$ cat src/rtl/signed_accumulator.sv
// ============================================================================
// Module   : signed_accumulator
// Purpose  : Sums N_TERMS signed operands, then presents the result until it
//            is taken; ACCUM_SAT_EN selects clamping, otherwise truncation.
// Revision : 1.0
// ============================================================================
`default_nettype none

module signed_accumulator #(
  parameter int IN_W    = 16,
  parameter int ACC_W   = 28,
  parameter int OUT_W   = 16,
  parameter int N_TERMS = 784
) (
  input  logic             clk,
  input  logic             rst,
  input  logic [IN_W-1:0]  in_data,
  input  logic             in_valid,
  output logic             in_ready,
  output logic [OUT_W-1:0] out_data,
  output logic             out_valid,
  input  logic             out_ready,
  output logic             out_ovf
);

  localparam int CNT_W = $clog2(N_TERMS + 1);
  localparam logic [CNT_W-1:0] C_LAST_CNT = CNT_W'(N_TERMS - 1);

  generate
    if (OUT_W > ACC_W) begin : g_chk_out_w
      $error("signed_accumulator: OUT_W must not exceed ACC_W");
    end
    if (IN_W > ACC_W) begin : g_chk_in_w
      $error("signed_accumulator: IN_W must not exceed ACC_W");
    end
  endgenerate

  typedef enum logic [0:0] {
    ST_ACCUM = 1'b0,
    ST_DONE  = 1'b1
  } state_t;

  state_t             state_q, state_d;
  logic [ACC_W-1:0]   acc_q, acc_d;
  logic [CNT_W-1:0]   cnt_q, cnt_d;
  logic [OUT_W-1:0]   res_q, res_d;

  logic signed [ACC_W-1:0] w_in_ext;
  logic [ACC_W-1:0]        w_sum;
  logic [OUT_W-1:0]        w_res;
  logic                    w_ovf;
  logic                    w_final_beat;

  assign w_in_ext     = ACC_W'($signed(in_data));
  assign w_sum        = acc_q + w_in_ext;
  assign w_final_beat = (state_q == ST_ACCUM) && in_valid && (cnt_q == C_LAST_CNT);

`ifdef ACCUM_SAT_EN
  // Result fits iff every bit from the OUT_W sign bit upward agrees.
  logic [ACC_W-OUT_W:0] w_top;
  logic                 ovf_q;

  assign w_top = w_sum[ACC_W-1:OUT_W-1];
  assign w_ovf = !((&w_top) || !(|w_top));
  assign w_res = !w_ovf           ? w_sum[OUT_W-1:0] :
                 w_sum[ACC_W-1]   ? {1'b1, {(OUT_W-1){1'b0}}} :
                                    {1'b0, {(OUT_W-1){1'b1}}};

  always_ff @(posedge clk) begin
    if (rst) begin
      ovf_q <= 1'b0;
    end else if (w_final_beat) begin
      ovf_q <= w_ovf;
    end
  end

  assign out_ovf = ovf_q;
`else
  assign w_ovf   = 1'b0;
  assign w_res   = w_sum[OUT_W-1:0];
  assign out_ovf = w_ovf;
`endif

  always_comb begin
    state_d = state_q;
    acc_d   = acc_q;
    cnt_d   = cnt_q;
    res_d   = res_q;
    case (state_q)
      ST_ACCUM: begin
        if (in_valid) begin
          acc_d = w_sum;
          cnt_d = cnt_q + CNT_W'(1);
          if (w_final_beat) begin
            state_d = ST_DONE;
            res_d   = w_res;
          end
        end
      end
      ST_DONE: begin
        if (out_ready) begin
          state_d = ST_ACCUM;
          acc_d   = '0;
          cnt_d   = '0;
        end
      end
      default: state_d = ST_ACCUM;
    endcase
  end

  always_ff @(posedge clk) begin
    if (rst) begin
      state_q <= ST_ACCUM;
      acc_q   <= '0;
      cnt_q   <= '0;
      res_q   <= '0;
    end else begin
      state_q <= state_d;
      acc_q   <= acc_d;
      cnt_q   <= cnt_d;
      res_q   <= res_d;
    end
  end

  // Handshake outputs are forced low for the whole time rst is held.
  assign in_ready  = (state_q == ST_ACCUM) && !rst;
  assign out_valid = (state_q == ST_DONE) && !rst;
  assign out_data  = res_q;

endmodule

`default_nettype wire

$ cat config.mk
export PLATFORM = asap7
export DESIGN_NAME = signed_accumulator
export DESIGN_NICKNAME = d
export VERILOG_FILES = /design/src/rtl/signed_accumulator.sv
export SDC_FILE = /design/constraint.sdc
export NUM_CORES = 1
export LEC_CHECK = 0
export BUFFER_PORTS_ARGS = -buffer_cell BUFx2_ASAP7_75t_R
export CAP_MARGIN = 20
export CORE_ASPECT_RATIO = 0.7
export CORE_MARGIN = 2
export CORE_UTILIZATION = 25
export CORNER = BC
export DETAILED_ROUTE_END_ITERATION = 7
export PLACE_DENSITY_LB_ADDON = 0.2
export SLEW_MARGIN = 20
export SYNTH_ARGS = -nofsm -noshare
export SYNTH_HDL_FRONTEND = slang
export SYNTH_SLANG_ARGS = --single-unit
$ cat constraint.sdc
# times in ps, capacitances in fF
create_clock -name clk -period 700 [get_ports clk]
set_clock_uncertainty 5 [all_clocks]
set_input_delay 210 -clock clk [delete_from_list [all_inputs] [get_ports clk]]
set_output_delay 210 -clock clk [all_outputs]
set_load 2 [all_outputs]
==> results of run 1 <==
layout make-up:
cell class / count / area, µm² / area share [%]
multi-input cells: 241 / 27.0 / 56.6
clock buffers: 7 / 0.860 / 1.80
repair buffers: 38 / 2.78 / 5.84
flip-flops and latches: 43 / 12.5 / 26.3
tie cells: 1 / 0.0437 / 0.0917
inverters: 48 / 2.10 / 4.40
well taps: 78 / 2.27 / 4.77
clock inverters: 1 / 0.0729 / 0.153
per-layer routing:
layer / GRT usage (%) / part of all wire, % / up-vias
M7: 0 / 0 / -
M6: 0 / 0 / 0
M5: 1.10 / 3.8 / 0
M4: 1.65 / 7.1 / 22
M3: 5.72 / 38 / 131
M2: 10.3 / 51 / 1650
M1: - / - / 1221
cells by family after synthesis:
family          after synthesis  share of synthesized area, %
compound gates               90                          25.0
buf+inv                      58                          6.67
simple gates                110                          23.2
other cells                   1                         0.103
xor+xnor                     37                          14.1
fa+ha+maj                     4                          1.41
flops                        43                          29.6
how the worst max path moves through the flow:
stage | start | to
after floorplan | rst | in_ready
after global placement | rst | in_ready
after detailed placement | rst | in_ready
after CTS | rst | in_ready
after global routing | rst | in_ready
final | rst | in_ready
worst max-delay path, cell delays in order:
cell    delay (ps)
BUFx2           25
INVx1           16
AND2x2          17
BUFx2           15
power groups by stage:
stage | Sequential [mW] | Combinational (mW) | Clock [mW]
after floorplan | 0.116 | 0.114 | 0
after global placement | 0.117 | 0.129 | 0
after detailed placement | 0.117 | 0.130 | 0
after CTS | 0.113 | 0.130 | 0.0654
after global routing | 0.113 | 0.135 | 0.0676
final | 0.113 | 0.130 | 0.0639
flip-flops by register name (all words and copies together), names as in the netlist:
name	count
acc_q	16
cnt_q	10
out_data	16
state_q	1
placed cells by master, fill, tap and decap left out, drive strengths merged:
cell type / Yosys / final
AND2: 41 / 41
NAND2: 19 / 19
OA221: 1 / 1
AOI211: 2 / 2
AO22: 5 / 5
OA222: 1 / 1
NAND3: 2 / 2
OAI22: 4 / 4
AO21: 22 / 22
AND3: 12 / 12
XOR2: 13 / 13
OA211: 16 / 16
OAI21: 7 / 7
INV: 48 / 49
AO31: 1 / 1
AND4: 2 / 2
MAJ: 3 / 3
AO211: 1 / 1
AOI21: 7 / 7
OR2: 9 / 9
TIELO: 1 / 1
AO221: 2 / 2
DFFHQN: 43 / 43
XNOR2: 24 / 24
NOR2: 10 / 10
AO32: 11 / 11
FA: 1 / 1
OR5: 1 / 1
BUF: 10 / 45
OR3: 14 / 14
OA31: 1 / 1
OA21: 9 / 9
through the flow:
step	hold slack [ps]	instances	worst slack (ps)
after detailed placement	34.8	449	195
after global routing	36.6	457	189
final	34.8	457	194
after floorplan	33.2	343	213
after CTS	34.9	457	195
after global placement	34.1	449	195
cell usage after synthesis (all sizes together), types with 3 or more instances:
master,instances,share of area [%]
INV,48,4.9
DFFHQN,43,30
AND2,41,8.5
XNOR2,24,9.2
AO21,22,4.6
NAND2,19,3.9
OA211,16,4.4
OR3,14,2.9
XOR2,13,4.9
AND3,12,2.5
AO32,11,3.0
BUF,10,1.7
NOR2,10,2.1
OA21,9,2.2
OR2,9,1.9
AOI21,7,1.9
OAI21,7,1.9
AO22,5,1.5
OAI22,4,1.4
MAJ,3,0.93
==> metrics.md, run 1 <==
| Metric | Value |
|---|---|
| Net Switching | 0.101 mW |
| Async SR Flop Fraction | 0% |
| CP endpoint kind | output port |
| Number of fill cells in the layout | 774 |
| Least-Margin Pin Slew | 126 ps |
| Largest net degree at the start of global routing | 28 |
| Clock-pin slew on the worst setup and hold paths | 20 ps |
| Synthesized area | 42.4 µm² |
| Routed length on M2 | 482 µm |
| Seq/Total Area, Yosys | 29.6% |
| Number of endpoints failing setup at the final stage | 0 |
| Combinational group share of total power | 42.3% |
| Drt drc | 0 |
| Slew HR | 60.6% |
| Status | completed |
| Net count after synthesis | 364 |
| Final core utilization | 29.2% |
| Number of warning messages in the yosys log | 1 |
| Global-route congestion overflow total | 0 |
| DR vias/cell | 6.62 |
| Wire length of the first global-routing pass | 1.41 mm |
| Count of pins on the block boundary | 39 |
| Synth Area per Inst | 0.124 µm² |
| Detail Route M3 WL | 355 µm |
| Number of cells traversed by the worst hold path | 1 |
| Starting density of the core | 26.0% |
| Setup TNS | 0 ps |
| Max-cap viol count | 0 |
| Critical Path RT | 485 ps |
| Final std cell area, no fill | 47.7 µm² |
| Number of buffers inserted during clock tree synthesis | 5 |
| CTS tree | done |
| Worst R2R Setup Slack | 425 ps |
| Vias in the first global route | 2681 |
| Port Buffer Count | 37 |
| Flop and latch count out of synthesis | 43 |
| Switch share | 33.1% |
| Die outline width | 19.6 µm |
| Maximum VDD drop | 1.16 mV |
| Min-Delay Endpoint | acc_q[15] |
| Startpoint of the lowest-slack hold path | acc_q[15] |
| NumNets Final | 399 |
| Detail-routed net length per standard cell | 2.06 µm |
| Internal power summed over all cells | 0.205 mW |
| Synth Flop Type | DFFHQNx1 |
| GRT Overall Usage | 3.79% |
| Total chip power | 0.306 mW |
| CTS H-Tree Depth | 2 |
| Total length of routed M4 wires | 67 µm |
| Clock net sink count | 43 |
| Pwr per Cell Area | 6420 nW/µm² |
| Post-route minimum period | 506 ps |
| Hold-fix buffers, CTS | 0 |
| Number of slew-limit violations in the final report | 0 |
| Synthesis-to-layout area growth | 12.4% |
| Final Hold Violating Endpoints | 0 |
| Placement Rows | 39 |
| Unique cell type count in the Yosys netlist | 34 |
| GP Congestion | 0.523 |
| Post-route ant nets | 0 |
| Buffer type at the clock tree root | BUFx4 |
| Power share of the clock group | 20.9% |
| Detailed Routing Iterations Pass 1 | 4 |
| Detailed Route Iter0 Violations | 41 |
| R2R Path End | cnt_q[6] |
| Cell count after synthesis | 343 |
| Type of the worst setup path | in -> out |
| Area of the die | 292 µm² |
| Core Footprint | 163 µm² |
| Worst flop-to-flop path startpoint | state_q |
| Type of origin of the critical path | input port |
| Share of final-layout standard cells stronger than drive strength 1 | 43.3% |
| Diodes inserted | 0 |
| Cells on worst reg2reg path | 7 |
| Max Buffers Root-to-Sink | 2 |
| Critical path peak fanout | 12 |
| Critical Path AT | 291 ps |
| Clock network latency to the later pin of the worst-skew pair | 43 ps |
| Portion of total power attributed to sequential cells | 36.8% |
| Total number of vias | 3024 |
| Static Leakage | 31.7 nW |
| Total cell area at the placement stage | 46.8 µm² |
| Die Height | 14.9 µm |
| Final WL | 941 µm |
| Dpl hpwl | 747 µm |
| Worst Hold Class | reg -> reg |
| RSZ-0062 raised after global routing | no |
| Number of cells upsized or downsized after cts | 0 |
| Achievable Freq | 1980 MHz |
| Total setup buffers inserted after CTS | 0 |
| Share of the clock period used by the worst path after layout | 72.3% |
No activity file was read; power rests on OpenSTA's default activity.
==> run 2, diff against run 1 <==
==> constraint.sdc (replaced) <==
# times in ps, capacitances in fF
create_clock -name clk -period 410 [get_ports clk]
set_clock_uncertainty 5 [all_clocks]
set_input_delay 123 -clock clk [delete_from_list [all_inputs] [get_ports clk]]
set_output_delay 123 -clock clk [all_outputs]
set_load 2 [all_outputs]
==> run 2 against run 1 <==
- wire length grew 2.2%
- worst hold slack lost 0.070 ps
- clock power grew 72%
- sequential share of layout area shrank 0.14 points
- critical path depth is the same
- design area grew 0.55%
- via count grew 0.73%
- register-to-register slack lost 270 ps
==> metrics.md, run 2 (synthesis gave the netlist of run 1 again) <==
| Metric | Value |
|---|---|
| Status | completed |
| Pwr per Cell Area | 10900 nW/µm² (+70%) |
| Final Hold Violating Endpoints | 0 (unchanged) |
| Number of buffers inserted during clock tree synthesis | 5 (unchanged) |
| Filler-free cell count of the finished design | 460 (+0.66%) |
| Detailed Route Iter0 Violations | 49 (+20%) |
| Share of final-layout standard cells stronger than drive strength 1 | 43.7% (+0.45 points) |
| GR Util M3 | 6.28% (+0.56 points) |
| Routing layer with the top usage in global route | M2 |
| GRT Overall Usage | 4.02% (+0.23 points) |
| Global-route congestion overflow total | 0 (unchanged) |
| CTS H-Tree Depth | 2 (unchanged) |
| Port Buffer Count | 37 (unchanged) |
| Clock net sink count | 43 (unchanged) |
| Placed cell count | 452 (+0.67%) |
| Number of endpoints failing setup at the final stage | 0 (unchanged) |
| Net Switching | 0.173 mW (+71%) |
| Worst Hold Class | reg -> reg |
| Max-cap viol count | 0 (unchanged) |
| Post-route ant nets | 0 (unchanged) |
| Dpl hpwl | 760 µm (+1.8%) |
| Diodes inserted | 0 (unchanged) |
| Count of pins on the block boundary | 39 (unchanged) |
| Die Height | 14.9 µm (unchanged) |
| Maximum VDD drop | 1.72 mV (+49%) |
| Area of the die | 292 µm² (unchanged) |
| Final WL | 962 µm (+2.2%) |
| Core Footprint | 163 µm² (unchanged) |
| Most common library cell in the layout ignoring fill and taps | INVx1 |
| Share of the clock period used by the worst path after layout | 75.9% |
| Vias in the first global route | 2830 (+5.6%) |
| Type of the worst setup path | in -> out |
| Internal power summed over all cells | 0.351 mW (+71%) |
| Clock network latency to the later pin of the worst-skew pair | 44 ps (about the same) |
| Number of cells upsized or downsized after cts | 0 (unchanged) |
| Wire length of the first global-routing pass | 1.51 mm (+7.1%) |
| Detailed Routing Iterations Pass 1 | 4 (unchanged) |
| Placement Rows | 39 (unchanged) |
| Type of origin of the critical path | input port |
| Clock-pin slew on the worst setup and hold paths | 19 ps (about the same) |
| Global-route M2 utilization | 10.8% (+0.53 points) |
| Setup TNS | 0 ps (unchanged) |
| Combinational group share of total power | 42.3% (about the same) |
| Die outline width | 19.6 µm (unchanged) |
| Drt drc | 0 (unchanged) |
| Least-Margin Pin Slew | 80.6 ps (-45.6 ps) |
| Synthesis-to-layout area growth | 13.0% |
| Starting density of the core | 26.0% (unchanged) |
| Power share of the clock group | 20.9% (about the same) |
| Detail-routed net length per standard cell | 2.09 µm (+1.6%) |
| Critical path peak fanout | 4 (-8) |
| Achievable Freq | 3210 MHz |
| GP Congestion | 0.521 (-0.38%) |
| Largest net degree at the start of global routing | 28 (unchanged) |
| Switch share | 33.1% (about the same) |
| Commonest cells after routing, fill and taps aside | 48 x INVx1, 43 x DFFHQNx1, 41 x AND2x2 |
| Critical Path AT | 183 ps (-108 ps) |
| Max Buffers Root-to-Sink | 2 (unchanged) |
| Number of slew-limit violations in the final report | 0 (unchanged) |
| NumNets Final | 402 (+0.75%) |
| Slew HR | 74.8% (+14 points) |
| Buffer type at the clock tree root | BUFx4 |
| Total setup buffers inserted after CTS | 0 (unchanged) |
| DR vias/cell | 6.62 (about the same) |
| RSZ-0062 raised after global routing | no |
| CTS tree | done |
| Post-route minimum period | 311 ps |
| Portion of total power attributed to sequential cells | 36.8% (about the same) |
| Critical Path RT | 282 ps (-203 ps) |
| CP endpoint kind | output port |
| Total number of vias | 3046 (+0.73%) |
| Static Leakage | 31.9 nW (+0.74%) |
| Hold-fix buffers, CTS | 0 (unchanged) |
| M4 capacity usage during global routing | 1.67% (+0.027 points) |
==> run 2: cell types whose count changed in the layout (fill, tap and decap cells not counted), sizes merged <==
| cell | previous run | this run |
|---|---|---|
| BUF | 45 | 48 |
==> run 2: cell type report <==
| type | instances | area, µm² |
|---|---|---|
| flip-flops and latches | 43 | 12.5 |
| inverters | 48 | 2.10 |
| clock buffers | 7 | 0.860 |
| tie cells | 1 | 0.0437 |
| well taps | 78 | 2.27 |
| clock inverters | 1 | 0.0729 |
| fillers | 789 | 115 |
| multi-input cells | 241 | 27.0 |
| repair buffers | 41 | 3.05 |
==> run 2: power by group through the flow <==
stage	combinational (mW)	sequential [mW]	clock [mW]
6_report	0.221	0.193	0.110
5_1_grt	0.231	0.194	0.118
4_1_cts	0.222	0.193	0.112
3_5_place_dp	0.221	0.199	0
3_3_place_gp	0.221	0.199	0
2_1_floorplan	0.195	0.198	0
==> run 2: final timing paths <==
| kind | end | cells past startpoint | slack (ps) | start |
|---|---|---|---|---|
| setup / recovery | in_ready | 4 | 99 | rst |
| hold reg to reg | acc_q[15] | 1 | 35 | acc_q[15] |
| setup reg to reg | acc_q[8] | 9 | 158 | acc_q[0] |
| hold / removal | acc_q[15] | 1 | 35 | acc_q[15] |
==> run 2: critical path, stage by stage <==
cell and delay [ps]:
BUFx2 16, INVx1 11, AND2x2 16, BUFx2 15
==> run 2: metal layers <==
layer	part of all wire [%]	up-vias	routed length, µm
M1	-	1227	-
M2	50	1674	483
M3	39	119	371
M4	7.8	26	75
M5	3.3	0	32
M6	0	0	0
M7	0	-	0
==> run 2: stage by stage <==
step / area (µm²) / worst slack [ps] / utilization [%] / power, mW / hold WS [ps]
after floorplan: 42.4 / 86.6 / - / 0.393 / 33.2
after global placement: 47.0 / 62.2 / 28.8 / 0.420 / 34.1
after detailed placement: 47.0 / 59.2 / 28.8 / 0.421 / 34.9
after CTS: 48.0 / 97.2 / 29.4 / 0.527 / 35.1
after global routing: 48.0 / 94.0 / 29.4 / 0.543 / 37.3
final: 48.0 / 98.6 / 29.4 / 0.524 / 34.7
